## config.mk

```make
export PLATFORM = asap7
export DESIGN_NAME = finn_ctrl_sequencer
export DESIGN_NICKNAME = d
export VERILOG_FILES = /design/src/rtl/finn_ctrl_sequencer.sv
export SDC_FILE = /design/constraint.sdc
export NUM_CORES = 1
export LEC_CHECK = 0
export ABC_AREA = 1
export BUFFER_PORTS_ARGS = -buffer_cell BUFx2_ASAP7_75t_R
export CORE_ASPECT_RATIO = 1.4
export CORE_MARGIN = 1
export CORE_UTILIZATION = 45
export CORNER = TC
export DETAILED_ROUTE_END_ITERATION = 16
export PLACE_DENSITY = 0.7
export SKIP_CTS_REPAIR_TIMING = 1
export SLEW_MARGIN = 40
export SYNTH_ARGS = -nofsm -noshare
export SYNTH_HDL_FRONTEND = slang
export SYNTH_SLANG_ARGS = --single-unit
```

## constraint.sdc

```tcl
# times in ps, capacitances in fF
create_clock -name clk -period 1200 [get_ports clk]
set_input_delay 120 -clock clk [delete_from_list [all_inputs] [get_ports clk]]
set_output_delay 120 -clock clk [all_outputs]
set_load 10 [all_outputs]
```

## src/rtl/finn_ctrl_sequencer.sv

```systemverilog
// AXI4-Lite control initiator for a FINN HLS accelerator: writes buffer pointer
// and rep count, pulses ap_start, then polls ap_ctrl until ap_done or timeout.
module finn_ctrl_sequencer #(
  parameter logic [31:0] BASE_ADDR   = 32'h0000_0000,
  parameter logic [7:0]  OFS_CTRL    = 8'h00,
  parameter logic [7:0]  OFS_ADDR_LO = 8'h10,
  parameter logic [7:0]  OFS_ADDR_HI = 8'h14,
  parameter logic [7:0]  OFS_REPS    = 8'h1C,
  parameter int unsigned POLL_GAP    = 16,
  parameter int unsigned MAX_POLLS   = 1024
) (
  input  logic        clk,
  input  logic        rst_n,
  input  logic        cmd_valid,
  output logic        cmd_ready,
  input  logic [31:0] cmd_addr,
  input  logic [31:0] cmd_reps,
  output logic        done_valid,
  input  logic        done_ready,
  output logic [1:0]  done_status,
  output logic        busy,
  output logic [31:0] m_aw_addr,
  output logic        m_aw_valid,
  input  logic        m_aw_ready,
  output logic [31:0] m_w_data,
  output logic [3:0]  m_w_strb,
  output logic        m_w_valid,
  input  logic        m_w_ready,
  input  logic [1:0]  m_b_resp,
  input  logic        m_b_valid,
  output logic        m_b_ready,
  output logic [31:0] m_ar_addr,
  output logic        m_ar_valid,
  input  logic        m_ar_ready,
  input  logic [31:0] m_r_data,
  input  logic [1:0]  m_r_resp,
  input  logic        m_r_valid,
  output logic        m_r_ready
);

  typedef enum logic [2:0] {
    IDLE, WR_ALO, WR_AHI, WR_REPS, WR_START, RD_POLL, POLL_WAIT, DONE
  } state_t;

  localparam logic [31:0] MAX_POLLS_W = 32'(MAX_POLLS);
  localparam logic [15:0] GAP_LAST    = 16'(POLL_GAP - 1);
  localparam bit          TMO_EN      = (MAX_POLLS != 0);

  localparam logic [1:0] ST_OK  = 2'd0;
  localparam logic [1:0] ST_ERR = 2'd1;
  localparam logic [1:0] ST_TMO = 2'd2;

  state_t      state, state_d;
  logic [31:0] addr_q, addr_d;
  logic [31:0] reps_q, reps_d;
  logic [31:0] poll_q, poll_d;
  logic [15:0] gap_q, gap_d;
  logic [1:0]  status_q, status_d;
  logic        aw_done_q, aw_done_d;
  logic        w_done_q, w_done_d;
  logic        ar_done_q, ar_done_d;

  logic        in_wr;
  logic [7:0]  wr_ofs;
  logic [31:0] wr_data;
  logic        aw_hs, w_hs, b_hs, ar_hs, r_hs;

  function automatic state_t next_wr(input state_t s);
    case (s)
      WR_ALO:  return WR_AHI;
      WR_AHI:  return WR_REPS;
      WR_REPS: return WR_START;
      default: return RD_POLL;
    endcase
  endfunction

  // Per-state register target; address/data are zero outside the write states.
  always_comb begin
    in_wr   = 1'b1;
    wr_ofs  = 8'h00;
    wr_data = 32'h0;
    case (state)
      WR_ALO:   begin wr_ofs = OFS_ADDR_LO; wr_data = addr_q; end
      WR_AHI:   begin wr_ofs = OFS_ADDR_HI; wr_data = 32'h0;  end
      WR_REPS:  begin wr_ofs = OFS_REPS;    wr_data = reps_q; end
      WR_START: begin wr_ofs = OFS_CTRL;    wr_data = 32'h1;  end
      default:  in_wr = 1'b0;
    endcase
  end

  // AW and W each hold until their own handshake; B waits for both.
  assign m_aw_valid = in_wr & ~aw_done_q;
  assign m_w_valid  = in_wr & ~w_done_q;
  assign m_b_ready  = in_wr & aw_done_q & w_done_q;
  assign m_aw_addr  = in_wr ? (BASE_ADDR + {24'h0, wr_ofs}) : 32'h0;
  assign m_w_data   = wr_data;
  assign m_w_strb   = 4'hF;

  assign m_ar_valid = (state == RD_POLL) & ~ar_done_q;
  assign m_r_ready  = (state == RD_POLL) & ar_done_q;
  assign m_ar_addr  = (state == RD_POLL) ? (BASE_ADDR + {24'h0, OFS_CTRL}) : 32'h0;

  assign cmd_ready   = (state == IDLE);
  assign busy        = (state != IDLE);
  assign done_valid  = (state == DONE);
  assign done_status = status_q;

  assign aw_hs = m_aw_valid & m_aw_ready;
  assign w_hs  = m_w_valid  & m_w_ready;
  assign b_hs  = m_b_valid  & m_b_ready;
  assign ar_hs = m_ar_valid & m_ar_ready;
  assign r_hs  = m_r_valid  & m_r_ready;

  // Only ap_done is inspected in the polled word.
  logic unused_rdata;
  assign unused_rdata = ^{m_r_data[31:2], m_r_data[0]};

  always_comb begin
    state_d   = state;
    addr_d    = addr_q;
    reps_d    = reps_q;
    poll_d    = poll_q;
    gap_d     = gap_q;
    status_d  = status_q;
    aw_done_d = aw_done_q | aw_hs;
    w_done_d  = w_done_q  | w_hs;
    ar_done_d = ar_done_q;
    case (state)
      IDLE: begin
        if (cmd_valid) begin
          addr_d   = cmd_addr;
          reps_d   = cmd_reps;
          status_d = ST_OK;
          state_d  = WR_ALO;
        end
      end
      WR_ALO, WR_AHI, WR_REPS, WR_START: begin
        if (b_hs) begin
          aw_done_d = 1'b0;
          w_done_d  = 1'b0;
          poll_d    = 32'h0;
          if (m_b_resp != 2'b00) begin
            status_d = ST_ERR;
            state_d  = DONE;
          end else begin
            state_d = next_wr(state);
          end
        end
      end
      RD_POLL: begin
        if (ar_hs) ar_done_d = 1'b1;
        if (r_hs) begin
          ar_done_d = 1'b0;
          poll_d    = poll_q + 32'd1;
          if (m_r_resp != 2'b00) begin
            status_d = ST_ERR;
            state_d  = DONE;
          end else if (m_r_data[1]) begin
            status_d = ST_OK;
            state_d  = DONE;
          end else if (TMO_EN && (poll_q + 32'd1 == MAX_POLLS_W)) begin
            status_d = ST_TMO;
            state_d  = DONE;
          end else begin
            gap_d   = 16'h0;
            state_d = POLL_WAIT;
          end
        end
      end
      POLL_WAIT: begin
        if (gap_q == GAP_LAST) state_d = RD_POLL;
        else                   gap_d   = gap_q + 16'd1;
      end
      DONE: begin
        if (done_ready) state_d = IDLE;
      end
      default: state_d = IDLE;
    endcase
  end

  always_ff @(posedge clk or negedge rst_n) begin
    if (!rst_n) begin
      state     <= IDLE;
      addr_q    <= 32'h0;
      reps_q    <= 32'h0;
      poll_q    <= 32'h0;
      gap_q     <= 16'h0;
      status_q  <= ST_OK;
      aw_done_q <= 1'b0;
      w_done_q  <= 1'b0;
      ar_done_q <= 1'b0;
    end else begin
      state     <= state_d;
      addr_q    <= addr_d;
      reps_q    <= reps_d;
      poll_q    <= poll_d;
      gap_q     <= gap_d;
      status_q  <= status_d;
      aw_done_q <= aw_done_d;
      w_done_q  <= w_done_d;
      ar_done_q <= ar_done_d;
    end
  end

endmodule
```

==> metrics.cfg, run 1 <==
[outcome]
status=finished clean

[clocking]
clk_pin_slew_ps=15
clock-sinks=120
cts_tree=built
clockBufferDepth=2
numCtsBuffers=17
htree_levels=4
clockRootBuffer=BUFx4
clk_latency_ps=85

[run]
maxCapViolCount=0

[detailed_routing]
wl_m2_um=844
via_per_inst=6.54
wl_per_cell_um=1.96
drt_pass1_iterations=4
dr.first_iter.drc_count=166
wl_m4_um=238
drc=0
dr_wl_m3_mm=1.33
vias=8478
final_antenna_net_count=0
routed_wl_mm=2.53

[place]
portBuffers=122
dp_hpwl_mm=1.93
placed_cells=1260
gp_congestion=0.598

[worst_setup_path]
rrSetupSlack_ps=735
critPathLaunchType=register
worstPathMaxFanout=36
critical_path_arrival_ps=413
crit_type=register to output port
crit_path_end_kind=output port
cp.required_ps=1080

[synth]
synth_top_area_share_pct=39.6
yosysUniqueCellTypes=37
synth_area_leaders=DFFASRHQNx1, NAND2x1, NOR2x1
postSynthAreaPerCell_um2=0.126
synth_area_um2=115
syn_inst=913
synth_seq_cells=120
ys_seq_area_share_pct=39.6
yosysWarnings=1
yosysTopAreaCell=DFFASRHQNx1

[finish]
fillers=1373
n_antenna_cell=0
final_util_pct=54.0
syn_to_final_growth_pct=18.0
fin_cells=1296
drive_gt1_share_pct=19.4
multiInputGateArea_um2=55.3
seqCellArea_um2=45.5
nets=1254

[die]
ioPinCount=219
die_w_um=15.5
initial_core_util_pct=45.8
core_area_um2=250
rows=69
die_h_um=20.9
dieArea_um2=324

[worst_hold_path]
hold_class=primary input to asynchronous set/reset pin

[timing]
worst_pin_slew_ps=158
period_share_pct=44.4
hold_violations=0
min_period_ps=533
rsz0062_at_grt=false
slew_headroom_pct=50.8
max_freq_mhz=1880
drv_slew=0
setup_viol=0
skew_ps=5.42
setup_tns_ps=0

[power]
peakVddDrop_mv=1.67
cellLeakagePower_nw=94.3
p_per_area_nw_per_um2=4300

[global_routing]
grt_pass1_vias=8079
grt_overflow=0
grt_pass1_wl_mm=3.98
grt_usage_pct=9.55
grt_max_degree=72

[kinds of logic (layout without fill, tap and decap cells)]
logic type	after synthesis	after routing	synth area share, %
AND/OR/NAND/NOR	343	343	28.3
buffers and inverters	241	303	12.1
AO/OA/AOI/OAI	203	203	19.3
flip-flops	120	120	39.6
XOR/XNOR	4	4	0.572
other	2	185	0.0762
[flip-flops by register name, indices dropped and copies added, names as in the netlist]
name,cells
ar_done_q,1
state,3
w_done_q,1
gap_q,16
aw_done_q,1
done_status,2
reps_q,32
poll_q,32
addr_q,32
[cell usage after synthesis]
| cell type | count |
|---|---|
| AO21x1 | 77 |
| INVx1 | 129 |
| INVx2 | 4 |
| NOR2x1 | 88 |
| TIEHIx1 | 1 |
| DFFASRHQNx1 | 120 |
| AND3x1 | 78 |
| NAND3x1 | 8 |
| AOI21x1 | 11 |
| BUFx2 | 105 |
| AND5x1 | 2 |
| AO221x1 | 1 |
| TIELOx1 | 1 |
| XNOR2x2 | 1 |
| OA21x2 | 8 |
| NAND3x2 | 1 |
| NOR3x1 | 7 |
| OR4x1 | 1 |
| BUFx3 | 1 |
| AND2x2 | 15 |
| OAI21x1 | 34 |
| AND2x4 | 1 |
| OR3x1 | 13 |
| AOI22x1 | 5 |
| NAND2x1 | 108 |
| BUFx6f | 1 |
| OA211x2 | 2 |
| XOR2x1 | 1 |
| AO22x1 | 4 |
| OAI22x1 | 21 |
| NOR2x2 | 8 |
| OR2x2 | 2 |
| AO32x1 | 40 |
| INVx5 | 1 |
| XOR2x2 | 2 |
| AND4x1 | 1 |
| NAND2x2 | 10 |
[path summary, 6_finish.rpt]
check	from	to	cells after the start
max in group asynchronous	rst_n	addr_q[22]	3
min in group clk	gap_q[3]	gap_q[3]	1
max	state[2]	m_w_data[5]	7
min	rst_n	poll_q[0]	1
min reg2reg	gap_q[3]	gap_q[3]	1
max reg2reg	state[2]	poll_q[11]	11
[metrics by stage]
stage,setup slack [ps],instance area (um2),hold WS [ps],power [mW]
2_1_floorplan,787,123,54.8,0.415
3_3_place_gp,737,128,56.7,0.448
3_5_place_dp,737,129,56.5,0.456
4_1_cts,666,134,53.5,0.582
5_1_grt,649,135,36.2,0.603
6_report,667,135,41.5,0.583
[layout make-up]
type | count | share of cell area (%)
Clock buffer | 20 | 2.82
Clock inverter | 12 | 0.980
Inverter | 134 | 4.43
Multi-Input combinational cell | 550 | 40.9
Sequential cell | 120 | 33.6
Tap cell | 138 | 2.97
Tie cell | 185 | 5.98
Timing Repair Buffer | 137 | 8.36
[routing by layer]
metal	GRT usage, %	share of wire (%)	vias to the layer above
M3	20.7	52	510
M4	3.70	9.4	124
M5	3.70	4.9	0
M2	18.4	33	4626
M6	0	0	0
M1	-	-	3218
M7	0	0	-
[worst max-delay path, stage by stage (launching register included)]
cell,delay (ps)
DFFASRHQNx1,55
BUFx3,44
INVx2,43
NOR2x1,48
BUFx6f,36
BUFx6f,23
AO32x1,33
BUFx2,37
[layout by cell type (no fill, tap or decap), types with 8 or more instances in the layout]
cell type | synthesis | layout
INVx1 | 129 | 128
TIEHIx1 | 1 | 124
BUFx2 | 105 | 122
DFFASRHQNx1 | 120 | 120
NAND2x1 | 108 | 108
NOR2x1 | 88 | 88
AND3x1 | 78 | 78
AO21x1 | 77 | 77
TIELOx1 | 1 | 61
AO32x1 | 40 | 40
OAI21x1 | 34 | 34
OAI22x1 | 21 | 21
BUFx10 | 0 | 17
AND2x2 | 15 | 15
OR3x1 | 13 | 13
AOI21x1 | 11 | 11
NAND2x2 | 10 | 10
OA21x2 | 8 | 8
NOR2x2 | 8 | 8
NAND3x1 | 8 | 8
[power by group]
group	total, mW	switching, mW	internal, mW
clock network	0.126	0.0551	0.0705
logic	0.278	0.188	0.0903
registers	0.179	0.0215	0.157
total	0.583	0.265	0.318
No activity file was read; power rests on OpenSTA's default activity.
==> inputs of run 2 (changes only) <==
Settings changed: ABC_AREA 1 to 0, PLACE_DENSITY 0.7 to 0.74.
Clock period 1200 ps to 465 ps, I/O delays scaled along.
==> run 2 against run 1 <==
Effect of this change: count of clock-buffer cells in the layout is 2 higher; total power grew to 2.9 times the previous value; critical endpoint is now gap_q[4]; via count shrank 2.1%; register-to-register slack worse by 720 ps; non-clock buffer count up 169; first-iteration DRC count up 54%; clock skew increased by 1.1 ps.
==> metrics.cfg, run 2 <==
[timing]
hold_violations=0  ; unchanged
skew_ps=6.54  ; was 5.42 ps
setup_tns_ps=0  ; unchanged
slew_headroom_pct=55.5  ; was 50.8%
drv_slew=0  ; unchanged
worst_pin_slew_ps=142  ; was 158 ps
period_share_pct=97.9
max_freq_mhz=2200
rsz0062_at_grt=false  ; unchanged
min_period_ps=455
setup_viol=0  ; unchanged

[clocking]
clockRootBuffer=BUFx4  ; unchanged
clk_latency_ps=84  ; was 85 ps
cts_tree=built  ; unchanged
clk_pin_slew_ps=16  ; was 15 ps
clock-sinks=120  ; unchanged
htree_levels=4  ; unchanged
clockBufferDepth=2  ; unchanged
numCtsBuffers=17  ; unchanged

[detailed_routing]
vias=8303  ; was 8478
wl_per_cell_um=1.90  ; was 1.96 um
routed_wl_mm=2.40  ; was 2.53 mm
via_per_inst=6.57  ; was 6.54
drc=0  ; unchanged
final_antenna_net_count=0  ; unchanged
dr.first_iter.drc_count=256  ; was 166
drt_pass1_iterations=4  ; unchanged

[global_routing]
grt_usage_pct=9.19  ; was 9.55%
grt_max_degree=56  ; was 72
grt_overflow=0  ; unchanged
grt_pass1_wl_mm=3.44  ; was 3.98 mm
grt_pass1_vias=7103  ; was 8079

[die]
dieArea_um2=292  ; was 324 um2
initial_core_util_pct=45.9  ; was 45.8%
die_w_um=14.7  ; was 15.5 um
rows=65  ; was 69
ioPinCount=219  ; unchanged
core_area_um2=223  ; was 250 um2
die_h_um=19.8  ; was 20.9 um

[worst_setup_path]
critical_path_arrival_ps=517  ; was 413 ps
crit_type=register to register  ; was register to output port
worstPathMaxFanout=10  ; was 36
cp.required_ps=527  ; was 1080 ps
critPathLaunchType=register  ; unchanged
worstRegToRegCells=9  ; was 11
timing.rr.start=poll_q[10]  ; was state[2]
r2r_end=gap_q[4]  ; was poll_q[11]
crit_path_end_kind=register  ; was output port
rrSetupSlack_ps=10  ; was 735 ps

[finish]
multiInputGateArea_um2=47.1  ; was 55.3 um2
drive_gt1_share_pct=37.0  ; was 19.4%
layout_commonest_cell=BUFx2  ; was INVx1
seqCellArea_um2=45.5  ; unchanged
reg_top3=addr_q: 32 flops, poll_q: 32 flops, reps_q: 32 flops  ; unchanged
final_area_um2=135  ; about the same
nets=1230  ; was 1254
fin_cells=1263  ; was 1296
mostFrequentLayoutCells=BUFx2, TIEHIx1, DFFASRHQNx1  ; was INVx1, TIEHIx1, BUFx2
n_antenna_cell=0  ; unchanged
syn_to_final_growth_pct=31.8  ; was 18.0%
final_util_pct=60.6  ; was 54.0%
fillers=1099  ; was 1373

[place]
portBuffers=122  ; unchanged
gp_congestion=0.563  ; was 0.598
placed_cells=1089  ; was 1260
place_area_um2=119  ; was 129 um2
dp_hpwl_mm=1.66  ; was 1.93 mm

[synth]
yosysUniqueCellTypes=39  ; was 37
yosysMostFrequentCell=DFFASRHQNx1  ; was INVx1
synth_top_area_share_pct=44.5  ; was 39.6%
synth_seq_cells=120  ; unchanged
postSynthAreaPerCell_um2=0.142  ; was 0.126 um2
netlist_top_cells_count=DFFASRHQNx1, BUFx2, AO21x1  ; was INVx1, DFFASRHQNx1, NAND2x1
synthArstFlopShare_pct=100  ; unchanged
syn_inst=721  ; was 913
yosysWarnings=1  ; unchanged
yosysTopAreaCell=DFFASRHQNx1  ; unchanged
ys_seq_area_share_pct=44.5  ; was 39.6%
synth_area_leaders=DFFASRHQNx1, BUFx2, AO21x1  ; was DFFASRHQNx1, NAND2x1, NOR2x1
synth-main-ff-cell=DFFASRHQNx1  ; unchanged
synth_area_um2=102  ; was 115 um2

[power]
peakVddDrop_mv=4.75  ; was 1.67 mV
total_power_mw=1.66  ; was 0.583 mW
p_per_area_nw_per_um2=12300  ; was 4300 nW/um2
cellLeakagePower_nw=101  ; was 94.3 nW

[outcome]
status=finished clean  ; unchanged

[run]
maxCapViolCount=0  ; unchanged

[worst_hold_path]
hold_class=primary input to register  ; was primary input to asynchronous set/reset pin
hold_depth=3
hp-start=m_r_valid
hold_end=poll_q[5]

run 2: cell count changes in the layout (fill, tap and decap cells not counted), sizes merged, moves of 30 or more:
| cell | before | now |
|---|---|---|
| BUF | 157 | 328 |
| INV | 145 | 43 |
| NAND2 | 118 | 22 |
| AND3 | 78 | 16 |
| AO32 | 40 | 9 |
| OR3 | 13 | 43 |
run 2: worst max path at each step:
stage	to	cells past startpoint	slack, ps	from
3_3_place_gp	gap_q[4]	8	21	poll_q[14]
4_1_cts	m_w_data[27]	5	11	state[1]
6_report	gap_q[4]	9	10	poll_q[10]
2_1_floorplan	gap_q[14]	11	23	poll_q[4]
3_5_place_dp	gap_q[4]	9	17	poll_q[10]
5_1_grt	gap_q[4]	9	0.7	poll_q[10]
run 2: kinds of logic (layout without fill, tap and decap cells):
logic type,Yosys count,in the layout,share of synthesized area [%]
and+or+nand+nor,223,223,20.1
AOI/OAI and AO/OA,222,222,24.2
buffers and inverters,142,371,9.38
DFF,120,120,44.5
xor gates and xnor gates,11,11,1.72
other,2,185,0.0855
adders and majority gates,1,1,0.128
run 2: metal layers:
| layer | up-vias | track usage, % | wire length (um) |
|---|---|---|---|
| M7 | - | 0 | 0 |
| M6 | 0 | 0 | 0 |
| M5 | 0 | 3.36 | 104 |
| M4 | 118 | 3.06 | 278 |
| M3 | 645 | 19.6 | 1270 |
| M2 | 4451 | 18.8 | 745 |
| M1 | 3089 | - | - |
run 2: metrics by stage:
stage / worst slack (ps) / hold WS, ps
floorplan: 22.7 / 25.3
global placement: 20.8 / 59.9
detailed placement: 17.1 / 60.1
CTS: 11.2 / -20.1
global route: 0.749 / 1.26
finish: 9.79 / 5.95
run 2: worst max-delay path: stages, from the launching register on:
cell and delay (ps):
DFFASRHQNx1 62, OR4x1 52, OR3x2 55, BUFx3 33, OR3x1 42, AOI22x1 19
AND5x1 45, AND4x1 57, AO221x1 38, AO32x1 26
run 2: cell type report:
class | count | area share [%]
flip-flops and latches | 120 | 33.7
clock inverters | 9 | 0.584
clock buffers | 22 | 3.17
inverters | 34 | 1.10
repair buffers | 306 | 17.7
tie cells | 185 | 6.00
well taps | 130 | 2.81
multi-input cells | 457 | 34.9
run 2: where the power goes:
group	total (mW)	internal [mW]	switching (mW)
sequential	0.512	0.418	0.0942
clock	0.328	0.197	0.132
combinational	0.821	0.313	0.508
total	1.66	0.928	0.734
==> inputs of run 3 (changes only) <==
Settings changed: CAP_MARGIN set to 30, CELL_PAD_IN_SITES_DETAIL_PLACEMENT set to 1, CELL_PAD_IN_SITES_GLOBAL_PLACEMENT set to 2, CORE_UTILIZATION 45 to 31, PLACE_DENSITY 0.74 to unset, PLACE_DENSITY_LB_ADDON set to 0.1.
==> run 3 against run 2 <==
Effect of this change: first-iteration DRC count is 30% lower; register-to-register slack gained 7 ps; worst setup slack better by 6.7 ps; non-clock buffer count is 66 lower; sequential power about the same; highest routed layer unchanged.
==> metrics.cfg, run 3 (synthesis gave the netlist of run 2 again) <==
[outcome]
status=finished clean  ; unchanged

[clocking]
htree_levels=4  ; unchanged
clk_pin_slew_ps=12  ; was 16 ps
clockRootBuffer=BUFx8  ; was BUFx4
numCtsBuffers=17  ; unchanged
clock-sinks=120  ; unchanged
clockBufferDepth=2  ; unchanged
clk_latency_ps=78  ; was 84 ps
cts_tree=built  ; unchanged

[finish]
nets=1164  ; was 1230
fin_cells=1225  ; was 1263
drive_gt1_share_pct=33.2  ; was 37.0%
layout_commonest_cell=BUFx2  ; unchanged
n_antenna_cell=0  ; unchanged
syn_to_final_growth_pct=29.5  ; was 31.8%
mostFrequentLayoutCells=BUFx2, TIEHIx1, DFFASRHQNx1  ; unchanged
reg_top3=addr_q: 32 flops, poll_q: 32 flops, reps_q: 32 flops  ; unchanged
fillers=2045  ; was 1099

[detailed_routing]
final_antenna_net_count=0  ; unchanged
routed_wl_mm=2.74  ; was 2.40 mm
vias=7854  ; was 8303
drt_pass1_iterations=4  ; unchanged
dr.first_iter.drc_count=178  ; was 256
drc=0  ; unchanged
wl_per_cell_um=2.23  ; was 1.90 um
via_per_inst=6.41  ; was 6.57

[timing]
worst_pin_slew_ps=147  ; was 142 ps
setup_viol=0  ; unchanged
min_period_ps=449  ; was 455 ps
drv_slew=0  ; unchanged
max_freq_mhz=2230  ; was 2200 MHz
skew_ps=5.76  ; was 6.54 ps
hold_violations=0  ; unchanged
whs_ps=4.20  ; was 5.95 ps
slew_headroom_pct=54.0  ; was 55.5%
setup_tns_ps=0  ; unchanged
rsz0062_at_grt=false  ; unchanged
period_share_pct=96.5  ; was 97.9%

[power]
combPwrFrac_pct=46.0  ; was 49.4%
pwr-share-seq_pct=29.4  ; was 30.8%
cellLeakagePower_nw=99.0  ; was 101 nW
switching_share_pct=42.7  ; was 44.2%
pwr-share-clk_pct=24.6  ; was 19.8%
p_per_area_nw_per_um2=13200  ; was 12300 nW/um2
p_int_mw=1.00  ; was 0.928 mW
total_power_mw=1.75  ; was 1.66 mW
p_sw_mw=0.750  ; was 0.734 mW
peakVddDrop_mv=4.30  ; was 4.75 mV

[die]
die_h_um=23.5  ; was 19.8 um
dieArea_um2=408  ; was 292 um2
die_w_um=17.4  ; was 14.7 um
initial_core_util_pct=31.4  ; was 45.9%
ioPinCount=219  ; unchanged
core_area_um2=326  ; was 223 um2
rows=79  ; was 65

[global_routing]
grt_max_degree=66  ; was 56
grt_usage_pct=8.09  ; was 9.19%
grt_overflow=0  ; unchanged
grt_pass1_vias=7535  ; was 7103
grt_pass1_wl_mm=4.16  ; was 3.44 mm

[worst_setup_path]
worstPathMaxFanout=15  ; was 10
crit_type=register to register  ; unchanged
critical_path_arrival_ps=505  ; was 517 ps
cp.required_ps=521  ; was 527 ps
critPathLaunchType=register  ; unchanged
crit_path_end_kind=register  ; unchanged

[place]
dp_hpwl_mm=2.02  ; was 1.66 mm
gp_congestion=0.553  ; was 0.563
portBuffers=122  ; unchanged
placed_cells=1118  ; was 1089

[worst_hold_path]
hold_class=primary input to register  ; unchanged

[run]
maxCapViolCount=0  ; unchanged

run 3: changes by cell type in the layout (fill, tap and decap cells not counted), sizes merged:
cell,previous run,this run
INV,43,40
BUF,328,265
run 3: worst paths after layout:
path,depth (start not counted),slack (ps),from,end
setup / recovery,8,16,poll_q[9],gap_q[2]
hold / removal,4,4,cmd_addr[27],addr_q[27]
setup reg to reg,8,16,poll_q[9],gap_q[2]
hold reg to reg,1,59,done_status[0],done_status[0]
max in group asynchronous,5,359,rst_n,gap_q[2]
min in group asynchronous,4,12,rst_n,gap_q[10]
run 3: final cells by class:
class / instances / area, um2 / area share, %
multi-input cells: 457 / 47.1 / 35.6
flip-flops and latches: 120 / 45.5 / 34.3
repair buffers: 240 / 18.9 / 14.2
tie cells: 185 / 8.09 / 6.11
clock buffers: 25 / 6.33 / 4.78
well taps: 158 / 4.61 / 3.48
inverters: 34 / 1.49 / 1.12
clock inverters: 6 / 0.481 / 0.363
run 3: worst max-delay path: stages, from the launching register on:
cell	delay (ps)
DFFASRHQNx1	61
OR4x1	51
OR3x2	63
OR3x1	52
XNOR2x2	34
AND5x1	45
AND3x1	28
AND3x1	52
OA21x2	36
run 3: layer usage:
| metal | vias to the layer above | part of all wire (%) | wire length [um] | track usage [%] |
|---|---|---|---|---|
| M1 | 2957 | - | - | - |
| M2 | 4425 | 37 | 1000 | 16.8 |
| M3 | 375 | 52 | 1420 | 16.9 |
| M4 | 97 | 6.9 | 189 | 2.62 |
| M5 | 0 | 4.5 | 124 | 3.11 |
| M6 | 0 | 0 | 0 | 0 |
| M7 | - | 0 | 0 | 0 |
run 3: power by group through the flow:
stage	clock network (mW)	logic (mW)	registers (mW)
floorplan	0	0.670	0.511
global placement	0	0.785	0.521
detailed placement	0	0.793	0.524
CTS	0.440	0.796	0.519
global route	0.451	0.844	0.523
finish	0.432	0.807	0.515
run 3: stage by stage:
step | setup slack, ps | instance area [um2] | utilization (%)
floorplan | 22.7 | 110 | -
global placement | 13.8 | 120 | 36.7
detailed placement | 8.80 | 120 | 36.7
CTS | 0.390 | 126 | 38.8
global route | 3.01 | 133 | 40.6
finish | 16.5 | 133 | 40.6
